===== src/rtl/hs_tx_sequencer.sv =====
// D-PHY HS transmit lane sequencer: LP-11 > LP-01 > LP-00 > HS-zero > sync > data > trail > exit.
// Optional HS_BYTE_COUNT_EN adds Burst_Byte_Count (payload bytes in the current/last burst).
module hs_tx_sequencer #(
  parameter int         T_LPX        = 2,
  parameter int         T_HS_PREPARE = 2,
  parameter int         T_HS_ZERO    = 6,
  parameter int         T_HS_TRAIL   = 4,
  parameter int         T_HS_EXIT    = 3,
  parameter logic [7:0] SYNC_BYTE    = 8'hB8,
  parameter int         CNT_W        = 8
) (
  input  logic       TxByteClkHS,
  input  logic       TxRst,
  input  logic       TxRequestHS,
  input  logic [7:0] TxDataHS,
  output logic       TxReadyHS,
  output logic [7:0] TxByteHS_Data,
  output logic       Serializer_Enable,
  output logic       LP_Dp,
  output logic       LP_Dn,
`ifdef HS_BYTE_COUNT_EN
  output logic [15:0] Burst_Byte_Count,
`endif
  output logic       Burst_Active
);

  typedef enum logic [2:0] {
    IDLE, LPX, PREPARE, HS_ZERO,
    SYNC, DATA, TRAIL, EXIT
  } state_t;

  state_t             state_q;
  state_t             state_d;
  logic [CNT_W-1:0]   cnt_q;
  logic [CNT_W-1:0]   cnt_load;
  logic [7:0]         byte_q;
  logic               accept;
  logic               done;

  assign done   = (cnt_q == '0);
  assign accept = TxRequestHS &&
                  (state_q == SYNC || state_q == DATA);

  always_ff @(posedge TxByteClkHS or posedge TxRst) begin
    if (TxRst) state_q <= IDLE;
    else       state_q <= state_d;
  end

  always_comb begin
    state_d = state_q;
    unique case (state_q)
      IDLE:    if (TxRequestHS) state_d = LPX;
      LPX:     if (done) state_d = PREPARE;
      PREPARE: if (done) state_d = HS_ZERO;
      HS_ZERO: if (done) state_d = SYNC;
      SYNC:    state_d = TxRequestHS ? DATA : TRAIL;
      DATA:    state_d = TxRequestHS ? DATA : TRAIL;
      TRAIL:   if (done) state_d = EXIT;
      EXIT:    if (done) state_d = IDLE;
    endcase
  end

  always_comb begin
    cnt_load = '0;
    unique case (state_d)
      LPX:     cnt_load = CNT_W'(T_LPX - 1);
      PREPARE: cnt_load = CNT_W'(T_HS_PREPARE - 1);
      HS_ZERO: cnt_load = CNT_W'(T_HS_ZERO - 1);
      TRAIL:   cnt_load = CNT_W'(T_HS_TRAIL - 1);
      EXIT:    cnt_load = CNT_W'(T_HS_EXIT - 1);
      default: cnt_load = '0;
    endcase
  end

  always_ff @(posedge TxByteClkHS or posedge TxRst) begin
    if (TxRst)                  cnt_q <= '0;
    else if (state_d != state_q) cnt_q <= cnt_load;
    else if (!done)             cnt_q <= cnt_q - 1'b1;
  end

  // byte_q holds the byte on the wire in SYNC/DATA; it is
  // left untouched on exit so TRAIL can invert its MSB
  always_ff @(posedge TxByteClkHS or posedge TxRst) begin
    if (TxRst)
      byte_q <= 8'h00;
    else if (state_q == HS_ZERO && state_d == SYNC)
      byte_q <= SYNC_BYTE;
    else if (accept)
      byte_q <= TxDataHS;
  end

`ifdef HS_BYTE_COUNT_EN
  always_ff @(posedge TxByteClkHS or posedge TxRst) begin
    if (TxRst)
      Burst_Byte_Count <= 16'h0000;
    else if (state_d == LPX && state_q != LPX)
      Burst_Byte_Count <= 16'h0000;
    else if (accept && Burst_Byte_Count != 16'hFFFF)
      Burst_Byte_Count <= Burst_Byte_Count + 16'h0001;
  end
`endif

  always_comb begin
    LP_Dp             = 1'b0;
    LP_Dn             = 1'b0;
    Serializer_Enable = 1'b0;
    TxByteHS_Data     = 8'h00;
    TxReadyHS         = 1'b0;
    Burst_Active      = (state_q != IDLE);
    unique case (state_q)
      IDLE: begin
        LP_Dp = 1'b1;
        LP_Dn = 1'b1;
      end
      LPX:     LP_Dn = 1'b1;
      PREPARE: ;
      HS_ZERO: Serializer_Enable = 1'b1;
      SYNC, DATA: begin
        Serializer_Enable = 1'b1;
        TxByteHS_Data     = byte_q;
        TxReadyHS         = 1'b1;
      end
      TRAIL: begin
        Serializer_Enable = 1'b1;
        TxByteHS_Data     = {8{~byte_q[7]}};
      end
      EXIT: begin
        LP_Dp = 1'b1;
        LP_Dn = 1'b1;
      end
    endcase
  end

endmodule


===== config.mk =====
export PLATFORM = ihp-sg13g2
export DESIGN_NAME = hs_tx_sequencer
export DESIGN_NICKNAME = d
export VERILOG_FILES = /design/src/rtl/hs_tx_sequencer.sv
export SDC_FILE = /design/constraint.sdc
export NUM_CORES = 1
export LEC_CHECK = 0
export ABC_CLOCK_PERIOD_IN_PS = 1500
export BUFFER_PORTS_ARGS = -buffer_cell sg13g2_buf_2
export CORE_AREA = 25 25 88 91
export DETAILED_ROUTE_END_ITERATION = 10
export DIE_AREA = 0 0 113 116
export GPL_ROUTABILITY_DRIVEN = 1
export GPL_TIMING_DRIVEN = 1
export PLACE_DENSITY = 0.78
export SKIP_LAST_GASP = 1
export SLEW_MARGIN = 20
export SYNTH_ARGS = -nofsm -noshare
export SYNTH_HDL_FRONTEND = slang
export SYNTH_SLANG_ARGS = --single-unit

===== constraint.sdc =====
create_clock -name TxByteClkHS -period 1.5 [get_ports TxByteClkHS]
set_input_delay 0.3 -clock TxByteClkHS [delete_from_list [all_inputs] [get_ports TxByteClkHS]]
set_output_delay 0.3 -clock TxByteClkHS [all_outputs]
set_load 0.01 [all_outputs]

==> key figures, run 1 <==
Run status
  • Run status: complete, no violations

Power
  • Leak Pwr: around 110 nW
  • Cell Pwr Density: about 920 mW/mm^2
  • Peak VDD IR: 23.3 mV

Synthesis
  • Post-synth top area cell: dfrbpq_1
  • Syn Area/Cell: 15.1 um^2
  • Ys Warns: 1
  • Synthesized net count: 149
  • Most common flop cell mapped by yosys: dfrbpq_1
  • Cell area after technology mapping: around 0.0021 mm^2
  • Post-Syn Instances: 138
  • Synth top area share: between 40 and 50%
  • Post-synth cell types: 28
  • FF+latch count, synth: 19
  • Synth area leaders: dfrbpq_1 (45%), nand2_1 (8.7%), a21oi_1 (6.9%), o21ai_1 (5.6%), mux2_2 (3.8%)
  • Post-synthesis sequential area ratio: ~45%

Die
  • Die height: roughly 120 um
  • Die X: around 110 um
  • Starting Density: roughly 52%
  • Core area: approximately 0.004 mm^2
  • Rows: 17
  • Ports: 24
  • Full die area: roughly 0.013 mm^2
  • Tap Cells: 0

Routing
  • DRT iter0 DRCs: about 120
  • Drt pass-1 iters: 4
  • Final WL: just over 4000 um
  • Via density: between 6 and 7
  • Via Count: approximately 1100
  • DRC errors left: 0
  • Antenna Violating Nets Remaining: 0
  • Routed wire length per instance: approximately 24 um

STA
  • Final number of setup-violating endpoints: 0
  • Worst slew pin tran: ~280 ps
  • Clock skew: 7.65 ps
  • Max-slew headroom: approximately nine tenths
  • Highest clock rate: 0.753 GHz
  • Final worst path period share: between 80% and 90%
  • Hold slack: roughly 280 ps
  • Max-fanout violation count: 0
  • Final min period: around 1300 ps
  • Final Hold Viols: 0
  • Max Slew Vio Count: 0
  • Setup TNS: 0 ps
  • RSZ-0062 raised after global routing: no

Place
  • Placer Congestion: a little over 0.5
  • Input/output buffers: 23
  • Post-detail-place hpwl: about 3100 um
  • Post-DP Area: approximately 0.0023 mm^2
  • Placed cell count: ~160

Cells and area
  • Share of layout cells above drive strength 1: 22.6%
  • # fillers: approximately 240
  • Synth-to-layout area growth: 11.5%
  • Final core utilization: approximately three fifths
  • Antenna cells: 0
  • Finished Layout Cells: 168
  • Layout Nets: 180
  • Final instance area: 0.00233 mm^2

Setup path
  • Crit-path cells: nor2b_1, nand2b_2, a21oi_1, buf_2
  • Startpoint types: flop
  • Arrival @ worst endpoint: between 1000 and 1500 ps
  • CP peak stage delay: 260 ps
  • Capturing element type of the critical path: primary output
  • CP delay by family, top: simple AND/OR/NAND/NOR gates
  • Critical Path RT: between 1000 and 1500 ps
  • Worst Path Max Fanout: 8
  • Worst path bufs/invs: 1
  • Slowest cell on the critical path: dfrbpq_1
  • CP Class: flop to primary output

Global routing
  • Vias in the first global route: 1073
  • GR Overflow Total: 0
  • Initial antenna violation count: 0
  • Largest net degree at the start of global routing: 9
  • Gr usage total: under 10%
  • First-pass GRT wire length: between 6000 and 7000 um

Clock tree
  • Clk pin slew, worst setup/hold paths: around 60 ps
  • H-tree depth: 2
  • Clock Tree Root: buf_2
  • CTS Buffer Depth: 2
  • CTS Sinks: 19
  • Setup Fix Bufs, Post-CTS: 0
  • CTS tree: built
  • Skew-Pair Late Insertion Delay: 190 ps
  • CTS Buf Count: 5

Job
  • Max Cap Viol: 0

Min path
  • Hold Crit Class: input pin to flop
-- repair_timing --
item | 4_1_cts | 5_1_grt
hold buffers | 0 | 0
setup endpoints to repair | 0 | 8
gates resized for setup | 0 | 1
-- placed cells by master (no fill, tap or decap) --
cell type  netlist  layout
nand2b_2         0       1
nand2_1         25      25
a21o_1           2       2
nand3_1          3       3
nand2b_1         6       5
or4_2            1       1
or3_1            1       1
nor3_2           1       1
a221oi_1         1       1
nor3_1           3       3
a21oi_1         16      16
buf_2            0      28
nor2b_1          4       4
or2_1            6       6
o21ai_1         13      13
nor2_1           6       6
nand2_2          1       1
buf_1            2       6
mux2_2           4       4
nor4_2           2       2
a22oi_1          3       3
xnor2_1          3       3
dfrbpq_1        19      19
nand3b_1         1       1
nor4_1           1       1
inv_1            7       8
and2_1           2       2
or4_1            2       2
-- state kept, by name, summed over array words and instances, names as in the netlist --
register / flops
byte_q: 8
cnt_q: 8
state_q: 3
-- stage by stage --
step | power [W] | setup slack, ps
3_3_place_gp | 0.00193 | 373
5_1_grt | 0.00230 | 20.1
3_5_place_dp | 0.00197 | 342
4_1_cts | 0.00215 | 102
2_1_floorplan | 0.00170 | 507
6_report | 0.00215 | 171
-- cells in the mapped netlist, types with 2 or more instances --
| cell type | n |
|---|---|
| o21ai_1 | 13 |
| a21o_1 | 2 |
| buf_4 | 2 |
| nor2_1 | 6 |
| dfrbpq_1 | 19 |
| nand2_1 | 25 |
| xnor2_1 | 3 |
| nand3_1 | 3 |
| inv_1 | 7 |
| a22oi_1 | 3 |
| nand2b_1 | 6 |
| mux2_2 | 4 |
| or2_1 | 6 |
| nor4_2 | 2 |
| and2_1 | 2 |
| nor3_1 | 3 |
| or4_1 | 2 |
| buf_1 | 2 |
| a21oi_1 | 16 |
| nor2b_1 | 4 |
-- power breakdown --
part | switching [W] | internal [W]
registers | 0.000116 | 0.000928
logic | 0.000508 | 0.000416
clock network | 0.000111 | 0.0000684
total | 0.000735 | 0.00141
-- layer usage --
metal | track usage, % | wire (um) | vias to the layer above
Metal1 | - | - | 548
Metal2 | 11.4 | 2060 | 482
Metal3 | 7.39 | 1850 | 24
Metal4 | 0 | 111 | 0
Metal5 | 0 | 0 | -
-- layout make-up --
type / count / area [um^2] / area share [%]
timing repair buffer: 29 / 252 / 10.8
clock inverter: 1 / 5.44 / 0.233
multi-input combinational: 107 / 1060 / 45.4
inverter: 7 / 38.1 / 1.63
sequential: 19 / 931 / 39.9
clock buffer: 5 / 45.4 / 1.95
-- worst reg2reg max path, stage delays in order (launching register included) --
cell and delay (ps):
dfrbpq_1 240, buf_1 150, nor2b_1 110, and2_1 240, mux2_2 220, or2_1 100
-- worst paths after layout --
kind                        startpoint               end  slack (ps)  depth (start not counted)
hold / removal             TxDataHS[1]         byte_q[1]         280                          3
min in group asynchronous        TxRst         byte_q[1]         390                          2
setup / recovery            state_q[1]  TxByteHS_Data[0]         170                          4
setup reg to reg            state_q[1]         byte_q[3]         330                          5
hold reg to reg              byte_q[2]         byte_q[2]         300                          2
max in group asynchronous        TxRst         byte_q[6]         830                          3
-- cell families after synthesis --
kind of cell / Yosys count / share of synthesized area (%)
compound gates: 35 / 16.1
xor+xnor: 3 / 2.08
buf+inv: 12 / 5.03
flops: 19 / 44.5
mux: 4 / 3.82
simple gates: 65 / 28.5
Note: power is estimated with default switching activity, not from simulation.
==> run 2: changes to the inputs <==
RECOVER_POWER = 50   (was default)
==> run 2 against run 1 <==
  * Clock power barely moved
  * Critical path depth unchanged
  * Largest cell class unchanged
  * Routed wire length up 0.17%
==> key figures, run 2 (synthesis gave the netlist of run 1 again) <==
Setup path
  • Capturing element type of the critical path: primary output (unchanged)
  • Worst Path Max Fanout: 8 (unchanged)
  • CP Class: flop to primary output (unchanged)
  • Arrival @ worst endpoint: 1030 ps (about the same)
  • Startpoint types: flop (unchanged)
  • Critical Path RT: 1200 ps (about the same)

STA
  • Max-fanout violation count: 0 (unchanged)
  • Final worst path period share: 88.6% (about the same)
  • Final min period: 1330 ps (about the same)
  • Worst setup margin: 171 ps (about the same)
  • Final number of setup-violating endpoints: 0 (unchanged)
  • Max-slew headroom: 85.3% (was 88.8%)
  • RSZ-0062 raised after global routing: no (unchanged)
  • Highest clock rate: 0.753 GHz (about the same)
  • Max Slew Vio Count: 0 (unchanged)
  • Worst slew pin tran: 368 ps (was 280 ps)
  • Clock skew: 7.70 ps (was 7.65 ps)
  • Final Hold Viols: 0 (unchanged)
  • Setup TNS: 0 ps (unchanged)

Die
  • Starting Density: 52.1% (unchanged)
  • Die height: 116 um (unchanged)
  • Full die area: 0.0131 mm^2 (unchanged)
  • Ports: 24 (unchanged)
  • Die X: 113 um (unchanged)
  • Core area: 0.00401 mm^2 (unchanged)
  • Tap Cells: 0 (unchanged)
  • Rows: 17 (unchanged)

Routing
  • DRC errors left: 0 (unchanged)
  • DRT iter0 DRCs: 121 (was 119)
  • Drt pass-1 iters: 4 (unchanged)
  • Via density: 6.26 (was 6.27)
  • Final WL: 4030 um (was 4020 um)
  • Via Count: 1051 (was 1054)
  • Antenna Violating Nets Remaining: 0 (unchanged)
  • Routed wire length per instance: 24.0 um (was 23.9 um)

Cells and area
  • Antenna cells: 0 (unchanged)
  • Synth-to-layout area growth: 10.9% (was 11.5%)
  • Share of layout cells above drive strength 1: 21.4% (was 22.6%)
  • Most frequent cells in the layout: buf_2 (27), nand2_1 (25), dfrbpq_1 (19) (was buf_2 (28), nand2_1 (25), dfrbpq_1 (19))
  • Most common cell after layout, fill and taps aside: buf_2 (unchanged)
  • Finished Layout Cells: 168 (unchanged)
  • Layout Nets: 180 (unchanged)
  • Top Registers: byte_q (8), cnt_q (8), state_q (3) (unchanged)
  • Final core utilization: 57.8% (was 58.1%)
  • # fillers: 238 (was 235)

Run status
  • Run status: complete, no violations (unchanged)

Global routing
  • Largest net degree at the start of global routing: 9 (unchanged)
  • Initial antenna violation count: 0 (unchanged)
  • GR Overflow Total: 0 (unchanged)
  • First-pass GRT wire length: 6670 um (unchanged)
  • Gr usage total: 4.61% (unchanged)
  • Vias in the first global route: 1073 (unchanged)

Clock tree
  • CTS tree: built (unchanged)
  • CTS Buf Count: 5 (unchanged)
  • CTS Buffer Depth: 2 (unchanged)
  • CTS Sinks: 19 (unchanged)
  • Clk pin slew, worst setup/hold paths: 60 ps (about the same)
  • Clock Tree Root: buf_2 (unchanged)
  • Skew-Pair Late Insertion Delay: 190 ps (about the same)
  • H-tree depth: 2 (unchanged)
  • Setup Fix Bufs, Post-CTS: 0 (unchanged)

Place
  • Pre-CTS setup slack: 342 ps (unchanged)
  • Post-detail-place hpwl: 3140 um (unchanged)
  • Placed cell count: 162 (unchanged)
  • Placer Congestion: 0.519 (unchanged)
  • Input/output buffers: 23 (unchanged)

Power
  • Leak Pwr: 113 nW (about the same)
  • Peak VDD IR: 23.3 mV (about the same)
  • Cell Pwr Density: 922 mW/mm^2 (was 921 mW/mm^2)

Min path
  • Hold Crit Class: input pin to flop (unchanged)

Job
  • Max Cap Viol: 0 (unchanged)
-- run 2: layout make-up --
class | count | area (um^2) | area share, %
Sequential cell | 19 | 931 | 40.1
Timing Repair Buffer | 29 | 250 | 10.8
Inverter | 7 | 38.1 | 1.64
Multi-Input combinational cell | 107 | 1050 | 45.2
Clock buffer | 5 | 45.4 | 1.96
Clock inverter | 1 | 5.44 | 0.235
-- run 2: path summary, 6_finish.rpt --
kind / start / to / slack (ps) / cells past startpoint
worst max register to register: cnt_q[0] / byte_q[3] / 190 / 4
worst min-delay path: TxDataHS[1] / byte_q[1] / 280 / 3
worst min register to register: byte_q[2] / byte_q[2] / 300 / 2
min in group asynchronous: TxRst / byte_q[1] / 390 / 2
max in group asynchronous: TxRst / byte_q[6] / 830 / 3
worst max-delay path: state_q[1] / TxByteHS_Data[0] / 170 / 4
-- run 2: power breakdown --
| group | total (W) | switching [W] | internal (W) |
|---|---|---|---|
| clock network | 0.000179 | 0.000111 | 0.0000684 |
| logic | 0.000917 | 0.000508 | 0.000409 |
| registers | 0.00104 | 0.000113 | 0.000928 |
| total | 0.00214 | 0.000733 | 0.00140 |
-- run 2: timing repair --
| item | in CTS | in global routing |
|---|---|---|
| setup endpoints to repair | 0 | 8 |
| hold buffers | 0 | 0 |
| resized for setup | 0 | 1 |
-- run 2: critical path, cell delays in order, from the launching register on --
cell      delay [ps]
dfrbpq_1         260
nor2b_1          200
nand2b_2         160
a21oi_1          110
buf_2            110
-- run 2: through the flow --
stage	power (W)	hold slack, ps	instance area (um^2)
floorplan	0.00170	278	2090
global placement	0.00193	290	2280
detailed placement	0.00197	293	2280
CTS	0.00215	270	2330
global route	0.00229	265	2320
finish	0.00214	284	2320
-- run 2: metal layers --
layer / global-route usage [%] / wire length [um]
Metal2: 11.4 / 2060
Metal3: 7.39 / 1860
Metal4: 0 / 111
Metal5: 0 / 0
==> run 3: changes to the inputs <==
CELL_PAD_IN_SITES_DETAIL_PLACEMENT = 0   (was default)
CELL_PAD_IN_SITES_GLOBAL_PLACEMENT = 1   (was default)
CORE_AREA = default   (was 25 25 88 91)
CORE_MARGIN = 25   (was default)
CORE_UTILIZATION = 46   (was default)
DIE_AREA = default   (was 0 0 113 116)
PLACE_DENSITY = default   (was 0.78)
PLACE_DENSITY_LB_ADDON = 0.1   (was default)
REMOVE_ABC_BUFFERS = 1   (was default)
==> run 3 against run 2 <==
  * Via count increased by 0.19%
  * Die area up 5.2%
  * Combinational power shrank 2%
  * Total power down 0.22%
  * Cell count unchanged
  * First-iteration DRC count is 44% lower
  * Worst hold slack worse by 18 ps
  * Clock skew grew 1.1 ps
  * Sequential share of layout area fell by 0.063 points
  * Critical path depth is the same
  * Non-clock buffer count unchanged
  * Flip-flop and latch count is the same
  * Critical path type is now flop to flop
==> key figures, run 3 (synthesis gave the netlist of run 1 again) <==
Run status
  • Run status: complete, no violations (unchanged)

Min path
  • Hold Path End: byte_q[6] (was byte_q[1])
  • Hold path start: TxDataHS[6] (was TxDataHS[1])
  • Hold Crit Class: input pin to flop (unchanged)
  • Hold Crit Depth: 3 (unchanged)

Die
  • Rows: 17 (unchanged)
  • Die height: 117 um (was 116 um)
  • Ports: 24 (unchanged)
  • Tap Cells: 0 (unchanged)
  • Full die area: 0.0138 mm^2 (was 0.0131 mm^2)
  • Starting Density: 48.8% (was 52.1%)
  • Core area: 0.00429 mm^2 (was 0.00401 mm^2)
  • Die X: 117 um (was 113 um)

STA
  • Final number of setup-violating endpoints: 0 (unchanged)
  • Worst slew pin tran: 375 ps (was 368 ps)
  • Worst setup margin: 165 ps (was 171 ps)
  • Setup TNS: 0 ps (unchanged)
  • Final Hold Viols: 0 (unchanged)
  • Max Slew Vio Count: 0 (unchanged)
  • Final min period: 1340 ps (was 1330 ps)
  • Max-fanout violation count: 0 (unchanged)
  • Max-slew headroom: 85.0% (was 85.3%)
  • Final worst path period share: 89.0% (was 88.6%)
  • RSZ-0062 raised after global routing: no (unchanged)
  • Highest clock rate: 0.749 GHz (was 0.753 GHz)
  • Clock skew: 8.84 ps (was 7.70 ps)

Clock tree
  • Clock Tree Root: buf_2 (unchanged)
  • CTS tree: built (unchanged)
  • CTS Buffer Depth: 2 (unchanged)
  • Clk pin slew, worst setup/hold paths: 60 ps (about the same)
  • CTS Buf Count: 5 (unchanged)
  • Skew-Pair Late Insertion Delay: 200 ps (was 190 ps)
  • CTS resizes: 0 (unchanged)
  • H-tree depth: 2 (unchanged)
  • Setup Fix Bufs, Post-CTS: 0 (unchanged)
  • Hold Buf Count CTS: 0 (unchanged)
  • CTS Sinks: 19 (unchanged)

Global routing
  • Largest net degree at the start of global routing: 9 (unchanged)
  • Gr usage total: 4.39% (was 4.61%)
  • Vias in the first global route: 1091 (was 1073)
  • Metal4 usage in global routing: 0% (unchanged)
  • Initial antenna violation count: 0 (unchanged)
  • Metal2 Usage GRT: 11.2% (was 11.4%)
  • GR Overflow Total: 0 (unchanged)
  • First-pass GRT wire length: 6690 um (was 6670 um)
  • Routing usage on Metal3: 6.86% (was 7.39%)
  • Busiest layer in global routing: Metal2 (unchanged)

Job
  • Max Cap Viol: 0 (unchanged)

Power
  • Power share of the clock group: 8.7% (was 8.4%)
  • Peak VDD IR: 6.58 mV (was 23.3 mV)
  • Switching share of power: 33.9% (was 34.3%)
  • Flop pwr share: 49.1% (was 48.7%)
  • Pwr Total: 0.00213 W (was 0.00214 W)
  • Cell Pwr Density: 918 mW/mm^2 (was 922 mW/mm^2)
  • Logic pwr share: 42.2% (was 42.9%)
  • P_int: 0.00141 W (was 0.00140 W)
  • Leak Pwr: 133 nW (was 113 nW)
  • Sw power: 0.000724 W (was 0.000733 W)

Routing
  • Via density: 6.27 (was 6.26)
  • Metal3 wire len: 1810 um (was 1860 um)
  • Wl on Metal2: 2160 um (was 2060 um)
  • Drt pass-1 iters: 4 (unchanged)
  • Metal4 routed WL: 63 um (was 111 um)
  • Via Count: 1053 (was 1051)
  • Routed wire length per instance: 24.0 um (about the same)
  • Final WL: 4040 um (was 4030 um)
  • Antenna Violating Nets Remaining: 0 (unchanged)
  • DRC errors left: 0 (unchanged)
  • DRT iter0 DRCs: 68 (was 121)

Setup path
  • Reg2Reg Depth: 4 (unchanged)
  • Flop-to-flop setup slack: 160 ps (was 190 ps)
  • Critical Path RT: 1590 ps (was 1200 ps)
  • Worst Path Max Fanout: 8 (unchanged)
  • CP Class: flop to flop (was flop to primary output)
  • Arrival @ worst endpoint: 1420 ps (was 1030 ps)
  • Startpoint types: flop (unchanged)
  • Capturing element type of the critical path: flop (was primary output)
  • Worst R2R Start: cnt_q[0] (unchanged)
  • Worst R2R End: byte_q[4] (was byte_q[3])

Cells and area
  • Antenna cells: 0 (unchanged)
  • Layout Nets: 180 (unchanged)
  • Final core utilization: 54.2% (was 57.8%)
  • Final instance area: 0.00232 mm^2 (about the same)
  • Most frequent cells in the layout: buf_2 (27), nand2_1 (25), dfrbpq_1 (19) (unchanged)
  • Top Registers: byte_q (8), cnt_q (8), state_q (3) (unchanged)
  • Most common cell after layout, fill and taps aside: buf_2 (unchanged)
  • Synth-to-layout area growth: 11.1% (was 10.9%)
  • Share of layout cells above drive strength 1: 22.0% (was 21.4%)
  • # fillers: 253 (was 238)

Place
  • Post-detail-place hpwl: 3150 um (was 3140 um)
  • Pre-CTS setup slack: 322 ps (was 342 ps)
  • Post-DP Area: 0.00228 mm^2 (unchanged)
  • Input/output buffers: 23 (unchanged)
  • Placer Congestion: 0.515 (was 0.519)
-- run 3: cell types whose count changed in the layout (fill, tap and decap cells not counted) --
cell and change:
nor2b_1 -1, nor2b_2 +1
-- run 3: worst max-delay path, stage by stage (launching register included) --
cell      delay [ps]
dfrbpq_1         240
nor4_1           360
nand2_2          210
nor3_2           270
or2_1            140
-- run 3: layout make-up --
cell class                 count  area, um^2  share of cell area, %
multi-input combinational    107        1050                   45.3
sequential                    19         931                   40.1
timing repair buffer          29         250                   10.8
clock buffer                   5        45.4                   1.95
inverter                       7        38.1                   1.64
clock inverter                 1        5.44                  0.234
-- run 3: worst max path at each step --
stage,from,endpoint,slack (ps)
after CTS,state_q[1],TxByteHS_Data[1],80
final,cnt_q[0],byte_q[4],160
after floorplan,state_q[2],byte_q[7],380
after global placement,state_q[1],TxByteHS_Data[2],350
after global routing,cnt_q[0],byte_q[4],40
after detailed placement,state_q[1],TxByteHS_Data[1],320
-- run 3: routing by layer --
layer,up-vias,part of all wire (%)
Metal5,-,0
Metal4,0,1.6
Metal3,18,45
Metal2,484,54
Metal1,551,-
-- run 3: per-stage QoR --
step / std cells / hold WS (ps)
after floorplan: 133 / 278
after global placement: 162 / 286
after detailed placement: 162 / 291
after CTS: 168 / 261
after global routing: 168 / 249
final: 168 / 266
-- run 3: power by group through the flow --
stage / clock network [W] / logic (W) / registers [W]
floorplan: 0 / 0.000598 / 0.00104
global placement: 0 / 0.000893 / 0.00105
detailed placement: 0 / 0.000903 / 0.00106
CTS: 0.000190 / 0.000906 / 0.00105
global route: 0.000213 / 0.00102 / 0.00107
finish: 0.000185 / 0.000899 / 0.00105
